Note: the PDK is modified. The flow below ran on IHP SG13G2 with a modified .lib file, in which the cells' delays, pin capacitances and power were randomly rescaled. The results are therefore not those of the original IHP SG13G2. The other PDK files (.lef, .gds, wire RC) are unchanged.

## src/rtl/led_pattern_gen.sv

```systemverilog
// LED pattern generator: one of five patterns (up, down, gray, bounce, fill)
// stepped at a rate derived from the system clock, with pause and mode restart.
module led_pattern_gen #(
  parameter int unsigned CLK_FREQ    = 100_000_000,
  parameter int unsigned UPDATE_FREQ = 10,
  parameter int unsigned LED_WIDTH   = 8
) (
  input  logic                 clk,
  input  logic                 rst,
  input  logic                 enable,
  input  logic [2:0]           mode,
  input  logic [1:0]           speed_sel,
  output logic [LED_WIDTH-1:0] led,
  output logic                 step
);

  localparam int unsigned RATIO  = CLK_FREQ / UPDATE_FREQ;
  localparam int unsigned DIV_W  = (RATIO > 1) ? $clog2(RATIO) : 1;
  localparam int unsigned POS_W  = $clog2(LED_WIDTH);
  localparam int unsigned FILL_W = $clog2(LED_WIDTH + 1);

  // Terminal divider counts per speed; a period below one cycle saturates at every-cycle.
  localparam int unsigned P0  = CLK_FREQ / (UPDATE_FREQ << 0);
  localparam int unsigned P1  = CLK_FREQ / (UPDATE_FREQ << 1);
  localparam int unsigned P2  = CLK_FREQ / (UPDATE_FREQ << 2);
  localparam int unsigned P3  = CLK_FREQ / (UPDATE_FREQ << 3);
  localparam int unsigned PM0 = (P0 > 1) ? P0 - 1 : 0;
  localparam int unsigned PM1 = (P1 > 1) ? P1 - 1 : 0;
  localparam int unsigned PM2 = (P2 > 1) ? P2 - 1 : 0;
  localparam int unsigned PM3 = (P3 > 1) ? P3 - 1 : 0;

  typedef enum logic [2:0] {
    M_UP     = 3'd0,
    M_DOWN   = 3'd1,
    M_GRAY   = 3'd2,
    M_BOUNCE = 3'd3,
    M_FILL   = 3'd4
  } mode_e;

  mode_e                 mode_eff;
  mode_e                 mode_q, mode_d;
  logic [DIV_W-1:0]      div_q, div_d, div_last;
  logic [LED_WIDTH-1:0]  cnt_q, cnt_d;
  logic [POS_W-1:0]      pos_q, pos_d;
  logic                  dir_q, dir_d;   // 0 = moving toward MSB
  logic [FILL_W-1:0]     fill_q, fill_d;
  logic [LED_WIDTH-1:0]  led_q, led_d;
  logic                  step_q, step_d;

  assign mode_eff = (mode > 3'd4) ? M_UP : mode_e'(mode);

  always_comb begin
    div_last = DIV_W'(PM0);
    unique case (speed_sel)
      2'd0: div_last = DIV_W'(PM0);
      2'd1: div_last = DIV_W'(PM1);
      2'd2: div_last = DIV_W'(PM2);
      2'd3: div_last = DIV_W'(PM3);
      default: div_last = DIV_W'(PM0);
    endcase
  end

  always_ff @(posedge clk) begin
    if (rst) begin
      mode_q <= M_UP;
      div_q  <= '0;
      cnt_q  <= '0;
      pos_q  <= '0;
      dir_q  <= 1'b0;
      fill_q <= '0;
      led_q  <= '0;
      step_q <= 1'b0;
    end else begin
      mode_q <= mode_d;
      div_q  <= div_d;
      cnt_q  <= cnt_d;
      pos_q  <= pos_d;
      dir_q  <= dir_d;
      fill_q <= fill_d;
      led_q  <= led_d;
      step_q <= step_d;
    end
  end

  // Mode restart takes priority over a tick; pause freezes everything but step.
  always_comb begin
    mode_d = mode_q;
    div_d  = div_q;
    cnt_d  = cnt_q;
    pos_d  = pos_q;
    dir_d  = dir_q;
    fill_d = fill_q;
    led_d  = led_q;
    step_d = 1'b0;
    if (mode_eff != mode_q) begin
      mode_d = mode_eff;
      div_d  = '0;
      cnt_d  = (mode_eff == M_DOWN) ? '1 : '0;
      pos_d  = '0;
      dir_d  = 1'b0;
      fill_d = '0;
      if (mode_eff == M_DOWN)        led_d = '1;
      else if (mode_eff == M_BOUNCE) led_d = LED_WIDTH'(1);
      else                           led_d = '0;
    end else if (enable) begin
      if (div_q >= div_last) begin
        div_d  = '0;
        step_d = 1'b1;
        unique case (mode_q)
          M_DOWN: begin
            cnt_d = cnt_q - LED_WIDTH'(1);
            led_d = cnt_d;
          end
          M_GRAY: begin
            cnt_d = cnt_q + LED_WIDTH'(1);
            led_d = cnt_d ^ (cnt_d >> 1);
          end
          M_BOUNCE: begin
            if (!dir_q) begin
              pos_d = pos_q + POS_W'(1);
              if (pos_d == POS_W'(LED_WIDTH - 1)) dir_d = 1'b1;
            end else begin
              pos_d = pos_q - POS_W'(1);
              if (pos_d == '0) dir_d = 1'b0;
            end
            led_d = LED_WIDTH'(1) << pos_d;
          end
          M_FILL: begin
            fill_d = (fill_q == FILL_W'(LED_WIDTH)) ? '0 : fill_q + FILL_W'(1);
            for (int i = 0; i < int'(LED_WIDTH); i++) led_d[i] = (i < int'(fill_d));
          end
          default: begin
            cnt_d = cnt_q + LED_WIDTH'(1);
            led_d = cnt_d;
          end
        endcase
      end else begin
        div_d = div_q + DIV_W'(1);
      end
    end
  end

  assign led  = led_q;
  assign step = step_q;

endmodule

```

## config.mk

```make
export PLATFORM = ihp-sg13g2
export DESIGN_NAME = led_pattern_gen
export DESIGN_NICKNAME = d
export VERILOG_FILES = /design/src/rtl/led_pattern_gen.sv
export SDC_FILE = /design/constraint.sdc
export NUM_CORES = 1
export LEC_CHECK = 0
export BUFFER_PORTS_ARGS = -buffer_cell sg13g2_buf_4
export CAP_MARGIN = 10
export CELL_PAD_IN_SITES_DETAIL_PLACEMENT = 1
export CELL_PAD_IN_SITES_GLOBAL_PLACEMENT = 2
export CORE_MARGIN = 20
export CORE_UTILIZATION = 40
export DETAILED_ROUTE_END_ITERATION = 8
export LIB_FILES = /design/modified/sg13g2_stdcell_typ_1p20V_25C.lib
export PLACE_DENSITY_LB_ADDON = 0.1
export RECOVER_POWER = 50
export SLEW_MARGIN = 40
export SYNTH_ARGS = -nofsm -noshare
export SYNTH_HDL_FRONTEND = slang
export SYNTH_SLANG_ARGS = --single-unit
```

## constraint.sdc

```tcl
create_clock -name clk -period 3.4 [get_ports clk]
set_clock_uncertainty 0.1 [all_clocks]
set_input_delay 0.34 -clock clk [delete_from_list [all_inputs] [get_ports clk]]
set_output_delay 0.34 -clock clk [all_outputs]
set_load 0.05 [all_outputs]
```

## ihp-sg13g2_excerpts/config.mk

```make
# Some lines of ihp-sg13g2/config.mk
# The design's config.mk overrides what is set with ?=.
export DONT_USE_CELLS += \
sg13g2_lgcp_1 \
sg13g2_sighold \
sg13g2_slgcp_1 \
sg13g2_dfrbp_2
export IO_PLACER_V ?= Metal2
export IO_PLACER_H ?= Metal3
export MIN_ROUTING_LAYER    ?= Metal2
export MAX_ROUTING_LAYER    ?= Metal5
```

## ihp-sg13g2_excerpts/tech.lef

```lef
# Some lines of ihp-sg13g2/lef/sg13g2_tech.lef
LAYER Metal1
  TYPE ROUTING ;
  DIRECTION HORIZONTAL ;
  PITCH 0.42 ;
  WIDTH 0.16 ;
END Metal1
LAYER Metal2
  TYPE ROUTING ;
  DIRECTION VERTICAL ;
  PITCH 0.48 ;
  WIDTH 0.20 ;
END Metal2
LAYER Metal3
  TYPE ROUTING ;
  DIRECTION HORIZONTAL ;
  PITCH 0.42 ;
  WIDTH 0.20 ;
END Metal3
LAYER Metal4
  TYPE ROUTING ;
  DIRECTION VERTICAL ;
  PITCH 0.48 ;
  WIDTH 0.20 ;
END Metal4
LAYER Metal5
  TYPE ROUTING ;
  DIRECTION HORIZONTAL ;
  PITCH 0.42 ;
  WIDTH 0.20 ;
END Metal5
# Some lines of ihp-sg13g2/lef/sg13g2_stdcell.lef
SITE CoreSite
  CLASS CORE ;
  SIZE 0.48 BY 3.78 ;
END CoreSite
```

## ihp-sg13g2_excerpts/setRC.tcl

```tcl
# Some lines of ihp-sg13g2/setRC.tcl
# kohm/um and pF/um, for estimates until the routed wires are extracted.
set_layer_rc -layer Metal2 -resistance 2.53519E-03 -capacitance 1.69121E-04
set_layer_rc -layer Metal3 -resistance 1.54329E-03 -capacitance 1.82832E-04
set_layer_rc -layer Metal4 -resistance 6.31424E-04 -capacitance 1.66454E-04
set_layer_rc -layer Metal5 -resistance 6.84051E-04 -capacitance 8.57431E-05
set_wire_rc -signal -resistance 2.07259E-03 -capacitance 1.73072E-04
set_wire_rc -clock -resistance 2.48603E-03 -capacitance 1.44812E-04
```

## ihp-sg13g2_excerpts/modified/cells.lib

```liberty
/* modified .lib (not the original values) */
/* Excerpt of the modified library that the flow read. It holds, for a selection of cell families,
   the type with the most instances after synthesis of run 1. It also covers part of the worst setup
   path after synthesis of run 1. Some of that path's arcs have their delay table, with only the
   index points near the path's slews and loads. Where several tables fit an arc's edges, the
   slowest sets its delay; tables that set no delay on this path are left out. Further tables are
   examples, with their first few index points only. Everything else is left out. */
/* /design/modified/sg13g2_stdcell_typ_1p20V_25C.lib (modified) */
library (sg13g2_stdcell_typ_1p20V_25C) {
  delay_model : table_lookup;
  capacitive_load_unit (1,pf);
  leakage_power_unit : "1pW";
  time_unit : "1ns";
  voltage_unit : "1V";
  nom_voltage : 1.2;
  power_lut_template (POWER_7x7ds1) {
    variable_1 : input_transition_time;
    variable_2 : total_output_net_capacitance;
  }
  lu_table_template (TIMING_DELAY_7x7ds1) {
    variable_1 : input_net_transition;
    variable_2 : total_output_net_capacitance;
  }
  power_lut_template (passive_POWER_7x1ds1) {
    variable_1 : input_transition_time;
  }
  cell (sg13g2_a21oi_1) {
    area : 9.072;
    cell_leakage_power : 93.8711;
    pin (Y) {
      direction : "output";
      function : "!((A1*A2)+B1)";
      timing () {
        related_pin : "A2";
        timing_sense : negative_unate;
        timing_type : combinational;
        cell_fall (TIMING_DELAY_7x7ds1) {
          index_1 ("0.0186, 0.0966, 0.174, 0.3294");
          index_2 ("0.001, 0.0234");
          values ( \
            "0.0581561, 0.183863", \
            "0.0964585, 0.233525", \
            "0.121636, 0.276538", \
            "0.156655, 0.347472" \
          );
        }
      }
    }
    pin (A1) {
      direction : "input";
      capacitance : 0.00295364;
      rise_capacitance : 0.0029262;
      fall_capacitance : 0.00298108;
    }
    pin (A2) {
      direction : "input";
      capacitance : 0.0029885;
      rise_capacitance : 0.0030339;
      fall_capacitance : 0.0029431;
    }
    pin (B1) {
      direction : "input";
      capacitance : 0.00282072;
      rise_capacitance : 0.00288982;
      fall_capacitance : 0.00275163;
    }
  }
  cell (sg13g2_a221oi_1) {
    area : 14.5152;
    pin (Y) {
      direction : "output";
      function : "!((A1*A2)+(B1*B2)+C1)";
      timing () {
        related_pin : "B1";
        timing_sense : negative_unate;
        timing_type : combinational;
        when : "(A1 * !A2 * B2 * !C1)";
        cell_rise (TIMING_DELAY_7x7ds1) {
          index_1 ("0.0966, 0.174, 0.3294");
          index_2 ("0.001, 0.0234");
          values ( \
            "0.1624, 0.433514", \
            "0.188309, 0.46805", \
            "0.226018, 0.535032" \
          );
        }
      }
    }
    pin (A1) {
      direction : "input";
      capacitance : 0.00290722;
      rise_capacitance : 0.00288242;
      fall_capacitance : 0.00293201;
    }
    pin (A2) {
      direction : "input";
      capacitance : 0.00294242;
      rise_capacitance : 0.00298974;
      fall_capacitance : 0.00289511;
    }
    pin (B1) {
      direction : "input";
      capacitance : 0.00286604;
      rise_capacitance : 0.00285789;
      fall_capacitance : 0.00287419;
    }
    pin (B2) {
      direction : "input";
      capacitance : 0.00296018;
      rise_capacitance : 0.00302354;
      fall_capacitance : 0.00289682;
    }
    pin (C1) {
      direction : "input";
      capacitance : 0.00279878;
      rise_capacitance : 0.0028747;
      fall_capacitance : 0.00272286;
    }
  }
  cell (sg13g2_and2_1) {
    area : 9.072;
    cell_leakage_power : 90.8226;
    pin (X) {
      direction : "output";
      function : "(A*B)";
      timing () {
        related_pin : "A";
        timing_sense : positive_unate;
        timing_type : combinational;
        cell_rise (TIMING_DELAY_7x7ds1) {
          index_1 ("0.0186, 0.0966, 0.174");
          index_2 ("0.001, 0.0234");
          values ( \
            "0.0914905, 0.186413", \
            "0.135912, 0.232178", \
            "0.165063, 0.262469" \
          );
        }
      }
    }
    pin (A) {
      direction : "input";
      capacitance : 0.00292394;
      rise_capacitance : 0.00292603;
      fall_capacitance : 0.00292185;
    }
    pin (B) {
      direction : "input";
      capacitance : 0.00291654;
      rise_capacitance : 0.00297792;
      fall_capacitance : 0.00285515;
    }
  }
  cell (sg13g2_buf_1) {
    area : 7.2576;
    cell_leakage_power : 77.2219;
    pin (X) {
      direction : "output";
      function : "A";
    }
    pin (A) {
      direction : "input";
      capacitance : 0.00264817;
      rise_capacitance : 0.00268249;
      fall_capacitance : 0.00261384;
    }
  }
  cell (sg13g2_buf_2) {
    area : 9.072;
    pin (X) {
      direction : "output";
      function : "A";
      timing () {
        related_pin : "A";
        timing_sense : positive_unate;
        timing_type : combinational;
        cell_rise (TIMING_DELAY_7x7ds1) {
          index_1 ("0.0966, 0.174");
          index_2 ("0.001, 0.0468, 0.078");
          values ( \
            "0.132782, 0.233907, 0.295985", \
            "0.167181, 0.270409, 0.332582" \
          );
        }
      }
    }
    pin (A) {
      direction : "input";
      capacitance : 0.00306453;
      rise_capacitance : 0.00311571;
      fall_capacitance : 0.00301336;
    }
  }
  cell (sg13g2_buf_8) {
    area : 23.5872;
    pin (X) {
      direction : "output";
      function : "A";
      timing () {
        related_pin : "A";
        timing_sense : positive_unate;
        timing_type : combinational;
        cell_rise (TIMING_DELAY_7x7ds1) {
          index_1 ("0.0966, 0.174");
          index_2 ("0.001, 0.1872");
          values ( \
            "0.133023, 0.238127", \
            "0.167952, 0.275844" \
          );
        }
      }
    }
    pin (A) {
      direction : "input";
      capacitance : 0.010022;
      rise_capacitance : 0.0101894;
      fall_capacitance : 0.00985458;
    }
  }
  cell (sg13g2_dfrbpq_1) {
    area : 48.9888;
    cell_leakage_power : 673.881;
    pin (Q) {
      direction : "output";
      function : "IQ";
      timing () {
        related_pin : "CLK";
        timing_sense : non_unate;
        timing_type : rising_edge;
        cell_rise (TIMING_DELAY_7x7ds1) {
          index_1 ("0.0186, 0.0966, 0.174");
          index_2 ("0.001, 0.0234, 0.039");
          values ( \
            "0.229779, 0.325687, 0.389362", \
            "0.285008, 0.381762, 0.445607", \
            "0.322741, 0.419318, 0.483146" \
          );
        }
      }
    }
    pin (CLK) {
      direction : "input";
      capacitance : 0.00254811;
      rise_capacitance : 0.0027318;
      fall_capacitance : 0.00233379;
      internal_power () {
        rise_power (passive_POWER_7x1ds1) {
          index_1 ("0.0186, 0.0966");
          values ( \
            "0.0102735, 0.00991427" \
          );
        }
      }
    }
    pin (D) {
      direction : "input";
      capacitance : 0.00130605;
      rise_capacitance : 0.00129677;
      fall_capacitance : 0.00131534;
    }
    pin (RESET_B) {
      direction : "input";
      capacitance : 0.00467973;
      rise_capacitance : 0.00468886;
      fall_capacitance : 0.00467211;
    }
    ff (IQ,IQN) {
      clear : "RESET_B'";
      clocked_on : "CLK";
      next_state : "D";
    }
  }
  cell (sg13g2_inv_1) {
    area : 5.4432;
    cell_leakage_power : 82.5342;
    pin (Y) {
      direction : "output";
      function : "!(A)";
      timing () {
        related_pin : "A";
        timing_sense : negative_unate;
        timing_type : combinational;
        cell_rise (TIMING_DELAY_7x7ds1) {
          index_1 ("0.0186, 0.0966, 0.174");
          index_2 ("0.001, 0.0234");
          values ( \
            "0.0224155, 0.0925376", \
            "0.0434184, 0.138843", \
            "0.0539106, 0.175523" \
          );
        }
      }
    }
    pin (A) {
      direction : "input";
      capacitance : 0.00332624;
      rise_capacitance : 0.00338627;
      fall_capacitance : 0.00326622;
    }
  }
  cell (sg13g2_mux2_1) {
    area : 18.144;
    cell_leakage_power : 258.656;
    pin (X) {
      direction : "output";
      function : "(!S*A0)+(S*A1)";
      timing () {
        related_pin : "A0";
        timing_sense : positive_unate;
        timing_type : combinational;
        cell_rise (TIMING_DELAY_7x7ds1) {
          index_1 ("0.0186, 0.0966");
          index_2 ("0.001, 0.0234");
          values ( \
            "0.0730967, 0.138437", \
            "0.105955, 0.171603" \
          );
        }
      }
    }
    pin (A0) {
      direction : "input";
      capacitance : 0.00258591;
      rise_capacitance : 0.0026254;
      fall_capacitance : 0.00254641;
    }
    pin (A1) {
      direction : "input";
      capacitance : 0.00268269;
      rise_capacitance : 0.00272202;
      fall_capacitance : 0.00264336;
    }
    pin (S) {
      direction : "input";
      capacitance : 0.00469679;
      rise_capacitance : 0.00473983;
      fall_capacitance : 0.00465375;
    }
  }
  cell (sg13g2_nand2_1) {
    area : 7.2576;
    cell_leakage_power : 85.3079;
    pin (Y) {
      direction : "output";
      function : "!(A*B)";
    }
    pin (A) {
      direction : "input";
      capacitance : 0.00314566;
      rise_capacitance : 0.00319113;
      fall_capacitance : 0.0031002;
    }
    pin (B) {
      direction : "input";
      capacitance : 0.00324615;
      rise_capacitance : 0.00337467;
      fall_capacitance : 0.00311762;
    }
  }
  cell (sg13g2_nand3b_1) {
    area : 12.7008;
    pin (Y) {
      direction : "output";
      function : "!(!A_N*B*C)";
      timing () {
        related_pin : "A_N";
        timing_sense : positive_unate;
        timing_type : combinational;
        cell_fall (TIMING_DELAY_7x7ds1) {
          index_1 ("0.0186, 0.0966");
          index_2 ("0.001, 0.0234, 0.039");
          values ( \
            "0.135544, 0.381021, 0.547133", \
            "0.191722, 0.437234, 0.60382" \
          );
        }
      }
    }
    pin (A_N) {
      direction : "input";
      capacitance : 0.00242259;
      rise_capacitance : 0.00245525;
      fall_capacitance : 0.00238992;
    }
    pin (B) {
      direction : "input";
      capacitance : 0.00324067;
      rise_capacitance : 0.00335588;
      fall_capacitance : 0.00312544;
    }
    pin (C) {
      direction : "input";
      capacitance : 0.00325893;
      rise_capacitance : 0.00339115;
      fall_capacitance : 0.0031267;
    }
  }
  cell (sg13g2_nor2_1) {
    area : 7.2576;
    cell_leakage_power : 58.0465;
    pin (Y) {
      direction : "output";
      function : "!(A+B)";
      internal_power () {
        related_pin : "B";
        rise_power (POWER_7x7ds1) {
          index_1 ("0.0186, 0.0966");
          index_2 ("0.001, 0.0234");
          values ( \
            "0.00180351, 0.00214083", \
            "0.00173615, 0.00193633" \
          );
        }
      }
    }
    pin (A) {
      direction : "input";
      capacitance : 0.00264539;
      rise_capacitance : 0.0026206;
      fall_capacitance : 0.00267019;
    }
    pin (B) {
      direction : "input";
      capacitance : 0.00253958;
      rise_capacitance : 0.00260371;
      fall_capacitance : 0.00247545;
    }
  }
  cell (sg13g2_nor2_2) {
    area : 10.8864;
    pin (Y) {
      direction : "output";
      function : "!(A+B)";
      timing () {
        related_pin : "A";
        timing_sense : negative_unate;
        timing_type : combinational;
        cell_fall (TIMING_DELAY_7x7ds1) {
          index_1 ("0.0186, 0.0966");
          index_2 ("0.001, 0.0234, 0.039");
          values ( \
            "0.0219897, 0.0472597, 0.0636034", \
            "0.0454676, 0.0855284, 0.105732" \
          );
        }
      }
    }
    pin (A) {
      direction : "input";
      capacitance : 0.00504889;
      rise_capacitance : 0.00500911;
      fall_capacitance : 0.00508866;
    }
    pin (B) {
      direction : "input";
      capacitance : 0.00487576;
      rise_capacitance : 0.00500347;
      fall_capacitance : 0.00474803;
    }
  }
  cell (sg13g2_o21ai_1) {
    area : 9.072;
    cell_leakage_power : 134.238;
    pin (Y) {
      direction : "output";
      function : "!((A1+A2)*B1)";
      timing () {
        related_pin : "A1";
        timing_sense : negative_unate;
        timing_type : combinational;
        cell_rise (TIMING_DELAY_7x7ds1) {
          index_1 ("0.0186, 0.0966, 0.174");
          index_2 ("0.001, 0.0234, 0.039");
          values ( \
            "0.0675099, 0.225863, 0.334294", \
            "0.0963018, 0.258592, 0.367309", \
            "0.115023, 0.286603, 0.395717" \
          );
        }
      }
      internal_power () {
        related_pin : "B1";
        rise_power (POWER_7x7ds1) {
          index_1 ("0.0186, 0.0966, 0.174");
          index_2 ("0.001, 0.0234, 0.039");
          values ( \
            "0.00189875, 0.00247455, 0.002466", \
            "0.0017268, 0.00220992, 0.00225361", \
            "0.00189305, 0.00204774, 0.00220062" \
          );
        }
      }
    }
    pin (A1) {
      direction : "input";
      capacitance : 0.00289953;
      rise_capacitance : 0.00297919;
      fall_capacitance : 0.00281987;
    }
    pin (A2) {
      direction : "input";
      capacitance : 0.00287292;
      rise_capacitance : 0.00303368;
      fall_capacitance : 0.00271215;
    }
    pin (B1) {
      direction : "input";
      capacitance : 0.00276028;
      rise_capacitance : 0.00283767;
      fall_capacitance : 0.00268289;
    }
  }
  cell (sg13g2_or2_1) {
    area : 9.072;
    cell_leakage_power : 90.767;
    pin (X) {
      direction : "output";
      function : "(A+B)";
      timing () {
        related_pin : "A";
        timing_sense : positive_unate;
        timing_type : combinational;
        cell_rise (TIMING_DELAY_7x7ds1) {
          index_1 ("0.0186, 0.0966");
          index_2 ("0.001, 0.0234");
          values ( \
            "0.0806044, 0.174948", \
            "0.133748, 0.22884" \
          );
        }
      }
    }
    pin (A) {
      direction : "input";
      capacitance : 0.00232062;
      rise_capacitance : 0.00231174;
      fall_capacitance : 0.0023295;
    }
    pin (B) {
      direction : "input";
      capacitance : 0.00215929;
      rise_capacitance : 0.00220802;
      fall_capacitance : 0.00211055;
    }
  }
  cell (sg13g2_tiehi) {
    area : 7.2576;
    cell_leakage_power : 52.8402;
    pin (L_HI) {
      direction : "output";
      function : "1";
    }
  }
  cell (sg13g2_xnor2_1) {
    area : 14.5152;
    cell_leakage_power : 146.075;
    pin (Y) {
      direction : "output";
      function : "!(A^B)";
      timing () {
        related_pin : "A";
        timing_sense : non_unate;
        timing_type : combinational;
        cell_rise (TIMING_DELAY_7x7ds1) {
          index_1 ("0.0186, 0.0966");
          index_2 ("0.001, 0.0234");
          values ( \
            "0.0511323, 0.17523", \
            "0.0770215, 0.205468" \
          );
        }
      }
    }
    pin (A) {
      direction : "input";
      capacitance : 0.00466609;
      rise_capacitance : 0.00469363;
      fall_capacitance : 0.00463854;
    }
    pin (B) {
      direction : "input";
      capacitance : 0.0042233;
      rise_capacitance : 0.00424098;
      fall_capacitance : 0.00420562;
    }
  }
}
```

(results with the modified .lib)
# --- The excerpt's cells in the synthesized netlist of run 1 ---
synth_cell_usage:
  columns: ["lib_cell", "count", "area_um2"]
  rows:
  - ["nor2_1", 54, 391.9]
  - ["dfrbpq_1", 52, 2547.4]
  - ["o21ai_1", 45, 408.2]
  - ["nand2_1", 42, 304.8]
  - ["a21oi_1", 31, 281.2]
  - ["inv_1", 28, 152.4]
  - ["buf_1", 26, 188.7]
  - ["xnor2_1", 25, 362.9]
  - ["nor2_2", 23, 250.4]
  - ["a221oi_1", 17, 246.8]
  - ["and2_1", 16, 145.2]
  - ["mux2_1", 11, 199.6]
  - ["or2_1", 9, 81.6]
  - ["buf_8", 7, 165.1]
  - ["buf_2", 7, 63.5]
  - ["nand3b_1", 5, 63.5]
  - ["tiehi", 1, 7.3]
  - ["other types (20)", 161, 1815.7]
  - ["total", 560, 7676.2]

# --- Cell delays on the worst setup path before layout of run 1 ---
# OpenSTA, ideal clock, no wires.
synth_launch:
  kind: "input to register"
  port_arrival_ns: 0.3400
synth_arcs:
  columns: ["lib_cell", "pins", "edge_in_out", "in_slew_ns", "output_load_pF", "cell_delay_ns", "out_arrival_ns"]
  rows:
  - ["buf_8", "A -> X", "fall -> fall", 0.0000, 0.0254, 0.0891, 0.4291]
  - ["nand3b_1", "A_N -> Y", "fall -> fall", 0.0348, 0.0031, 0.1705, 0.5996]
  - ["nand3b_1", "B -> Y", "fall -> rise", 0.0979, 0.0064, 0.1363, 0.7359]
  - ["a21oi_1", "A2 -> Y", "rise -> fall", 0.1043, 0.0029, 0.1107, 0.8466]
  - ["a221oi_1", "B2 -> Y", "fall -> rise", 0.0624, 0.0133, 0.3110, 1.1576]
  - ["nand2_2", "B -> Y", "rise -> fall", 0.3111, 0.0115, 0.2180, 1.3756]
  - ["a221oi_1", "B1 -> Y", "fall -> rise", 0.1424, 0.0031, 0.2038, 1.5794]
  - ["buf_2", "A -> X", "rise -> rise", 0.1473, 0.0214, 0.2009, 1.7803]
  - ["nand2b_2", "A_N -> Y", "rise -> rise", 0.0832, 0.0233, 0.2385, 2.0188]
  - ["buf_8", "A -> X", "rise -> rise", 0.1182, 0.0501, 0.1707, 2.1895]
  - ["nor2_2", "A -> Y", "rise -> fall", 0.0597, 0.0013, 0.0348, 2.2243]
synth_path_end:
  t_arrival_ns: 2.2243
  t_required_ns: 3.1243
  path_slack_ns: 0.8999

(results with the modified .lib)
==> impl_metrics.env, run 1 <==
export IMPL_yosysUniqueCellTypes=37
export IMPL_place_ws_ns=0.1514
export IMPL_cp_max_fo=6
export IMPL_slew_violations=0
export IMPL_finalSetupViolCount=0
export IMPL_start_kind="flop"
export IMPL_die_area_sq_um=31870
export IMPL_hold_depth=2
export IMPL_fanout_violations=0
export IMPL_synth_area_sq_um=7677
export IMPL_p_leak_nw=543.3
export IMPL_diodes=0
export IMPL_nNetsFinal=640
export IMPL_cts_inserted_buffers=9
export IMPL_rrSetupSlack_ns=0.13
export IMPL_cts_tree="built"
export IMPL_dr_pass1_iters=4
export IMPL_cp_slowest_stage_delay_ns=0.52
export IMPL_layout_cells_non_filler=634
export IMPL_synth_commonest_cells="nor2_1 (54), dfrbpq_1 (52), o21ai_1 (45)"
export IMPL_synth_top_area_share=0.3319
export IMPL_layout_drive_gt1_share=0.07413
export IMPL_gr_usage_all_layers=0.07280
export IMPL_period_needed_ns=3.268
export IMPL_finalHoldViolCount=0
export IMPL_root_buffer="buf_4"
export IMPL_dp_cells=617
export IMPL_crit_type="reg2reg"
export IMPL_ios=17
export IMPL_arrival_ns=3.30
export IMPL_tapCellCount=0
export IMPL_maxCapViolations=0
export IMPL_avgSynthCellArea_sq_um=13.71
export IMPL_max_freq_mhz=306.0
export IMPL_drtIter0Drc=237
export IMPL_ys_ff_latch=52
export IMPL_route_detailed_wl_per_inst_microns=26.39
export IMPL_slew_headroom=0.7802
export IMPL_tightestPinTransition_ns=0.5511
export IMPL_clkSinkCount=52
export IMPL_cpMostUsedCell="nand3_1"
export IMPL_cts_buffer_depth=2
export IMPL_yosys_cell_count_top_type="nor2_1"
export IMPL_worstPathRequired_ns=3.43
export IMPL_synth_area_top_cells="dfrbpq_1 (33%), o21ai_1 (5.3%), nor2_1 (5.1%)"
export IMPL_yosysSeqAreaShare=0.3319
export IMPL_vdd_drop_max_v=0.001540
export IMPL_antenna_found_initial=0
export IMPL_critPathSlowestCell="nand3_1"
export IMPL_clk_latency_ns=0.37
export IMPL_clk_pin_slew_ns=0.08
export IMPL_grt_max_degree=9
export IMPL_worst_path_buf_inv=2
export IMPL_first_global_vias=4109
export IMPL_synth_flop_cell="dfrbpq_1"
export IMPL_die_y_microns=178.5
export IMPL_fp_row_count=35
export IMPL_crit_family="simple AND/OR/NAND/NOR gates"
export IMPL_worstHoldEndpoint="mode_q[1]"
export IMPL_r2r_end="cnt_q[2]"
export IMPL_areaGrowthSynthToFinish_pct=6.122
export IMPL_vias_per_cell=6.401
export IMPL_ctsHtreeMaxLevel=3
export IMPL_reg2regPathDepth=9
export IMPL_power_density_nw_per_um2=145.5
export IMPL_endpoint_kind="flop"
export IMPL_grt_pass1_wl_microns=26840
export IMPL_tns_ns=0
export IMPL_synthCells=560
export IMPL_core_sq_um=18290
export IMPL_num_vias=4058
export IMPL_grt_overflow=0
export IMPL_status="finished clean"
export IMPL_final_setup_worst_slack_ns=0.1323
export IMPL_r2r_start="div_q[14]"
export IMPL_ys_warn_count=1
export IMPL_port_buffers=16
export IMPL_hp_class="in2reg"
export IMPL_timing_final_crit_share=0.9611
export IMPL_drtAntennaViolNets=0
export IMPL_drc=0
export IMPL_yosys_area_top_type="dfrbpq_1"
export IMPL_hold_start="rst"
export IMPL_gp_congestion=0.4630
export IMPL_die_w_microns=178.5
export IMPL_cp_cell_sequence="buf_1, inv_1, a22oi_1, o21ai_1, nand4_1, nand3_1, nand3_1, and2_2, a221oi_1"
export IMPL_drt_wl_total_microns=16730
export IMPL_hpwl_microns=13190
export IMPL_initial_core_util=0.4197
-- layout by cell type (no fill, tap or decap), types with 23 or more instances in the layout --
cell      instances
nor2_1           54
dfrbpq_1         52
tiehi            52
buf_1            49
o21ai_1          45
nand2_1          42
a21oi_1          31
inv_1            28
nand3_1          27
xnor2_1          25
nor3_1           25
nor2_2           23
-- how the worst max path moves through the flow --
stage / cells after the start / slack [ns] / start / end
6_report: 9 / 0.13 / div_q[14] / cnt_q[2]
3_5_place_dp: 12 / 0.15 / speed_sel[1] / led[3]
3_3_place_gp: 10 / 0.30 / speed_sel[1] / cnt_q[2]
5_1_grt: 9 / -0.02 / div_q[14] / cnt_q[0]
4_1_cts: 10 / 0.18 / div_q[4] / led[0]
2_1_floorplan: 11 / 0.90 / speed_sel[0] / div_q[12]
-- flip-flops by register name, indices dropped and copies added (netlist names) --
signal	count
dir_q	1
step	1
div_q	24
fill_q	4
led	8
pos_q	3
mode_q	3
cnt_q	8
-- report_power, final --
group / total (mW) / switching [mW] / internal (mW)
sequential: 0.787 / 0.00939 / 0.777
combinational: 0.147 / 0.0998 / 0.0471
clock: 0.251 / 0.145 / 0.106
-- through the flow --
step                      power (mW)  cell area [sq um]    util  hold slack, ns
after detailed placement      0.9542               8029  0.4390          0.3020
after global placement        0.9525               8029  0.4390          0.2986
after CTS                      1.198               8188  0.4477         0.03868
final                          1.185               8147  0.4454          0.1046
after global routing           1.234               8147  0.4454         0.08771
after floorplan               0.9126               8047       -          0.3094
-- worst reg2reg max path: stages, from the launching register on --
cell and delay (ns):
dfrbpq_1 0.35, buf_1 0.21, inv_1 0.15, a22oi_1 0.13, o21ai_1 0.11, nand4_1 0.50, nand3_1 0.42, nand3_1 0.52
and2_2 0.32, a221oi_1 0.22
-- cell type report --
cell class,count,area (sq um)
clock buffers,13,159.7
fillers,1373,10140
inverters,28,152.4
multi-input cells,436,4478
flip-flops and latches,52,2547
tie cells,52,377.4
repair buffers,53,431.8
-- kinds of logic after synthesis --
| kind of cell | Yosys count | share of synthesized area |
|---|---|---|
| xor+xnor | 37 | 0.06996 |
| simple gates | 274 | 0.3337 |
| flops | 52 | 0.3319 |
| mux | 11 | 0.02600 |
| buf+inv | 71 | 0.08391 |
| compound gates | 114 | 0.1536 |
| other cells | 1 | 0.0009455 |
-- timing repair --
item | CTS | global route
hold buffers | 0 | 0
gates resized for setup | 0 | 1
setup buffers | 0 | 4
setup endpoints to repair | 0 | 26
-- routing by layer --
layer   up-vias  part of all wire  track usage  wire (microns)
Metal1     2083                 -            -               -
Metal4        0             0.025     0.001861             419
Metal3       69              0.39       0.1014            6596
Metal5        -                 0            0               0
Metal2     1906              0.58       0.1997            9717
Note: power is estimated with default switching activity, not from simulation.
==> inputs of run 2 (changes only) <==
ABC_AREA = 1   (was not set)
CORE_UTILIZATION = 39   (was 40)
(results with the modified .lib)
==> impl_metrics.env, run 2 <==
export IMPL_layout_cells_non_filler=620
export IMPL_finalSetupViolCount=0
export IMPL_grt_pass1_wl_microns=22820
export IMPL_drt_wl_total_microns=13570
export IMPL_ios=17
export IMPL_muxShareOfSynthArea=0
export IMPL_synth_comb_area_leader="simple AND/OR/NAND/NOR gates"
export IMPL_ys_ff_latch=52
export IMPL_tns_ns=0
export IMPL_yosysUniqueCellTypes=29
export IMPL_synth_top_area_share=0.3741
export IMPL_areaGrowthSynthToFinish_pct=8.580
export IMPL_yosys_area_top_type="dfrbpq_1"
export IMPL_hp_class="in2reg"
export IMPL_tightestPinTransition_ns=0.4799
export IMPL_synth_area_top_cells="dfrbpq_1 (37%), nor3_1 (13%), nor2_1 (12%)"
export IMPL_dr_pass1_iters=4
export IMPL_core_sq_um=16900
export IMPL_design_area_sq_um=7394
export IMPL_synth_commonest_cells="nor2_1 (115), nor3_1 (101), inv_1 (91)"
export IMPL_avgSynthCellArea_sq_um=12.61
export IMPL_nNetsFinal=626
export IMPL_slew_headroom=0.8086
export IMPL_slew_violations=0
export IMPL_ys_warn_count=1
export IMPL_clkSinkCount=52
export IMPL_tapCellCount=0
export IMPL_place_ws_ns=0.8304
export IMPL_root_buffer="buf_4"
export IMPL_final_cell_mix="nor2_1 (120), nor3_1 (103), inv_1 (92), dfrbpq_1 (52), tiehi (52)"
export IMPL_wl_metal3_microns=5472
export IMPL_cp_startpoint="div_q[1]"
export IMPL_cts_tree="built"
export IMPL_initial_core_util=0.4029
export IMPL_synthCells=540
export IMPL_worstPathRequired_ns=3.51
export IMPL_hold_buffers=0
export IMPL_drtIter0Drc=122
export IMPL_metal2_length_microns=7984
export IMPL_largest_reg_flops=24
export IMPL_die_area_sq_um=29630
export IMPL_crit_type="reg2reg"
export IMPL_cts_inserted_buffers=9
export IMPL_critPathSlowestCell="dfrbpq_1"
export IMPL_power_total_mw=1.243
export IMPL_hpwl_microns=10960
export IMPL_yosys_cell_count_top_type="nor2_1"
export IMPL_crit_family="simple AND/OR/NAND/NOR gates"
export IMPL_placed_area_sq_um=7356
export IMPL_dp_cells=607
export IMPL_cp_max_fo=8
export IMPL_endpoint_kind="flop"
export IMPL_finalHoldViolCount=0
export IMPL_clk_pin_slew_ns=0.08
export IMPL_final_common_cell="nor2_1"
export IMPL_power_density_nw_per_um2=168.1
export IMPL_synth_xor_area_frac=0.04477
export IMPL_layout_drive_gt1_share=0.07581
export IMPL_timing_final_crit_share=0.7904
export IMPL_whs_ns=0.04853
export IMPL_route_detailed_wl_per_inst_microns=21.89
export IMPL_synth_compound_area_frac=0.08122
export IMPL_status="finished clean"
export IMPL_grt_overflow=0
export IMPL_vias_per_cell=5.621
export IMPL_port_buffers=16
export IMPL_hold_start="mode[2]"
export IMPL_p_leak_nw=502.8
export IMPL_maxCapViolations=0
export IMPL_wl_metal4_microns=113
export IMPL_cp_cell_sequence="inv_4, nor2_1, inv_1, nor4_2, inv_2, nor2_1, o21ai_1, nor2_1, nor2_1, nor2_1, nor2b_1, nor2b_1, nor2b_1, nor2b_1, nor2b_1, nor2b_1, nor2_1, nor2_1, buf_1, nor2_2, nor3_1, nor3_1"
export IMPL_period_needed_ns=2.687
export IMPL_num_vias=3485
export IMPL_drtAntennaViolNets=0
export IMPL_diodes=0
export IMPL_cp_slowest_stage_delay_ns=0.35
export IMPL_cts_resized=0
export IMPL_postCtsSetupBuffers=0
export IMPL_worst_path_buf_inv=4
export IMPL_grt_max_degree=9
export IMPL_drc=0
export IMPL_vdd_drop_max_v=0.001816
export IMPL_first_global_vias=3752
export IMPL_ctsHtreeMaxLevel=3
export IMPL_fp_row_count=34
export IMPL_arrival_ns=2.79
export IMPL_die_y_microns=172.1
export IMPL_antenna_found_initial=0
export IMPL_gp_congestion=0.4745
export IMPL_gr_usage_all_layers=0.06613
export IMPL_rsz0062_at_grt="no"
export IMPL_synth_area_sq_um=6809
export IMPL_rrSetupSlack_ns=0.71
export IMPL_synth_flop_cell="dfrbpq_1"
export IMPL_die_w_microns=172.1
export IMPL_max_freq_mhz=372.1
export IMPL_fin_util=0.4374
export IMPL_yosysSeqAreaShare=0.3741
export IMPL_synthSimpleGateAreaFrac=0.3842
export IMPL_start_kind="flop"
export IMPL_largest_register="div_q"
export IMPL_cts_buffer_depth=2
export IMPL_cpMostUsedCell="nor2_1"
export IMPL_final_setup_worst_slack_ns=0.7126
export IMPL_fanout_violations=0
export IMPL_clk_latency_ns=0.38
export IMPL_r2r_start="div_q[1]"
run 2: cells by family (layout without fill, tap and decap cells):
family / Yosys count / after routing
compound gates: 58 / 58
xor+xnor: 21 / 21
buf+inv: 120 / 149
flops: 52 / 52
other cells: 1 / 52
simple gates: 288 / 288
run 2: final cells by class:
type	instances	area (sq um)
clock buffers	13	159.7
fillers	1303	9509
inverters	105	613.3
multi-input cells	367	3427
flip-flops and latches	52	2547
tie cells	52	377.4
repair buffers	31	268.5
run 2: worst register-to-register path, stage by stage (launching register included):
cell and delay [ns]:
dfrbpq_1 0.35, inv_4 0.05, nor2_1 0.08, inv_1 0.09, nor4_2 0.19, inv_2 0.08
nor2_1 0.07, o21ai_1 0.06, nor2_1 0.06, nor2_1 0.04, nor2_1 0.05, nor2b_1 0.03
nor2b_1 0.05, nor2b_1 0.03, nor2b_1 0.05, nor2b_1 0.03, nor2b_1 0.07, nor2_1 0.06
nor2_1 0.30, buf_1 0.35, nor2_2 0.13, nor3_1 0.14, nor3_1 0.06
run 2: routing by layer:
| layer | global-route usage | vias up | part of all wire |
|---|---|---|---|
| Metal1 | - | 1897 | - |
| Metal2 | 0.1759 | 1559 | 0.59 |
| Metal3 | 0.09769 | 29 | 0.40 |
| Metal4 | 0 | 0 | 0.0083 |
| Metal5 | 0 | - | 0 |
run 2: report_power, final:
| group | total, mW | switching, mW | internal [mW] |
|---|---|---|---|
| registers | 0.803 | 0.0131 | 0.789 |
| clock network | 0.252 | 0.146 | 0.106 |
| logic | 0.188 | 0.125 | 0.0635 |
run 2: final timing paths:
| path | to | cells after the start |
|---|---|---|
| hold reg to reg | div_q[2] | 2 |
| hold / removal | mode_q[0] | 2 |
| setup reg to reg | led[7] | 22 |
| setup / recovery | led[7] | 22 |
==> inputs of run 3 (changes only) <==
ABC_AREA = 0   (was 1)
CORE_UTILIZATION = 37   (was 39)
clock period = 2.45 ns   (was 3.4 ns; I/O delays follow)
(results with the modified .lib)
==> impl_metrics.env, run 3 (same netlist as run 1, synthesis figures left out) <==
export IMPL_root_buffer="buf_8"
export IMPL_areaGrowthSynthToFinish_pct=21.27
export IMPL_ctsHtreeMaxLevel=3
export IMPL_tapCellCount=0
export IMPL_hold_buffers=0
export IMPL_p_leak_nw=579.0
export IMPL_route_detailed_wl_per_inst_microns=25.29
export IMPL_die_w_microns=184.0
export IMPL_period_needed_ns=2.572
export IMPL_grt_overflow=0
export IMPL_reg2regPathDepth=9
export IMPL_status="complete, but fails checks"
export IMPL_grt_pass1_wl_microns=29920
export IMPL_r2r_start="div_q[14]"
export IMPL_tightestPinTransition_ns=0.3899
export IMPL_fp_row_count=37
export IMPL_max_freq_mhz=388.9
export IMPL_endpoint_kind="flop"
export IMPL_fillers=1495
export IMPL_finalSetupViolCount=41
export IMPL_maxCapViolations=0
export IMPL_drtIter0Drc=201
export IMPL_fin_util=0.4638
export IMPL_clk_latency_ns=0.29
export IMPL_initial_core_util=0.3824
export IMPL_final_common_cell="buf_1"
export IMPL_vdd_drop_max_v=0.005365
export IMPL_gp_congestion=0.4762
export IMPL_drtAntennaViolNets=0
export IMPL_arrival_ns=2.53
export IMPL_timing_final_crit_share=1.050
export IMPL_cts_buffer_depth=2
export IMPL_cts_inserted_buffers=9
export IMPL_rsz0062_at_grt="yes"
export IMPL_largest_register="div_q"
export IMPL_diodes=0
export IMPL_layout_cells_non_filler=732
export IMPL_vias_per_cell=6.011
export IMPL_nNetsFinal=738
export IMPL_r2r_end="cnt_q[2]"
export IMPL_rrSetupSlack_ns=-0.12
export IMPL_dp_cells=695
export IMPL_grt_max_degree=9
export IMPL_hpwl_microns=14550
export IMPL_slew_violations=0
export IMPL_violations="setup timing"
export IMPL_gr_usage_all_layers=0.07666
export IMPL_num_vias=4400
export IMPL_hp_class="in2reg"
export IMPL_whs_ns=0.08985
export IMPL_largest_reg_flops=24
export IMPL_power_density_nw_per_um2=198.6
export IMPL_crit_type="reg2reg"
export IMPL_finalHoldViolCount=0
export IMPL_ios=17
export IMPL_clkSinkCount=52
export IMPL_hold_start="rst"
export IMPL_hold_depth=2
export IMPL_worstPathRequired_ns=2.41
export IMPL_die_area_sq_um=33870
export IMPL_drc=0
export IMPL_layout_drive_gt1_share=0.1393
export IMPL_final_setup_worst_slack_ns=-0.1216
export IMPL_fanout_violations=0
export IMPL_die_y_microns=184.0
export IMPL_final_cell_mix="buf_1 (114), nor2_1 (52), tiehi (52), dfrbpq_1 (46), o21ai_1 (45)"
export IMPL_cp_startpoint="div_q[14]"
export IMPL_cp_max_fo=6
export IMPL_power_total_mw=1.849
export IMPL_first_global_vias=4550
export IMPL_start_kind="flop"
export IMPL_antenna_found_initial=0
export IMPL_worstHoldEndpoint="cnt_q[6]"
export IMPL_core_sq_um=20070
export IMPL_drt_wl_total_microns=18510
export IMPL_clk_pin_slew_ns=0.05
export IMPL_cts_tree="built"
export IMPL_port_buffers=16
export IMPL_dr_pass1_iters=4
export IMPL_tns_ns=-2.076
export IMPL_slew_headroom=0.8445
[run 3: stage by stage]
step,cell area (sq um),worst slack [ns]
6_report,9310,-0.1216
3_3_place_gp,8689,-0.2944
5_1_grt,9310,-0.3368
4_1_cts,9250,-0.1316
3_5_place_dp,8689,-0.3808
2_1_floorplan,8049,0.0008606
[run 3: worst max path at each step]
stage / endpoint / slack [ns] / depth (start not counted)
3_5_place_dp: pos_q[2] / -0.38 / 12
2_1_floorplan: div_q[12] / 0.0009 / 11
5_1_grt: cnt_q[2] / -0.34 / 10
4_1_cts: led[0] / -0.13 / 11
6_report: cnt_q[2] / -0.12 / 9
3_3_place_gp: div_q[23] / -0.29 / 13
[run 3: worst max-delay path, stage by stage, from the launching register on]
cell      delay (ns)
dfrbpq_2        0.31
nand3b_1        0.20
nand2b_1        0.24
a221oi_1        0.29
buf_1           0.19
nand4_1         0.28
nand4_1         0.20
buf_2           0.24
nand2_2         0.12
a221oi_1        0.19
[run 3: routing by layer]
metal   global-route usage  vias to the layer above  wire length [microns]
Metal1                   -                     2289                      -
Metal4            0.002009                        0                    572
Metal3              0.1045                       72                   7035
Metal2              0.2136                     2039                  10910
Metal5                   0                        -                      0
[run 3: what timing repair did]
item                       in CTS  in global routing
gates resized for setup        27                 12
gates cloned                    0                  0
setup endpoints to repair      49                 49
setup buffers                  19                  6
pin swaps                      45                 21
[run 3: report_power, final]
group,total (mW),internal (mW),switching [mW]
Clock,0.504,0.275,0.228
Sequential,1.10,1.09,0.0136
Combinational,0.244,0.0941,0.150
[run 3: layout make-up]
class	count	area, sq um	share of cell area
Sequential cell	52	2558	0.2748
Clock buffer	13	241.3	0.02592
Inverter	28	152.4	0.01637
Tie cell	52	377.4	0.04054
Timing Repair Buffer	151	1419	0.1524
Multi-Input combinational cell	436	4561	0.4900
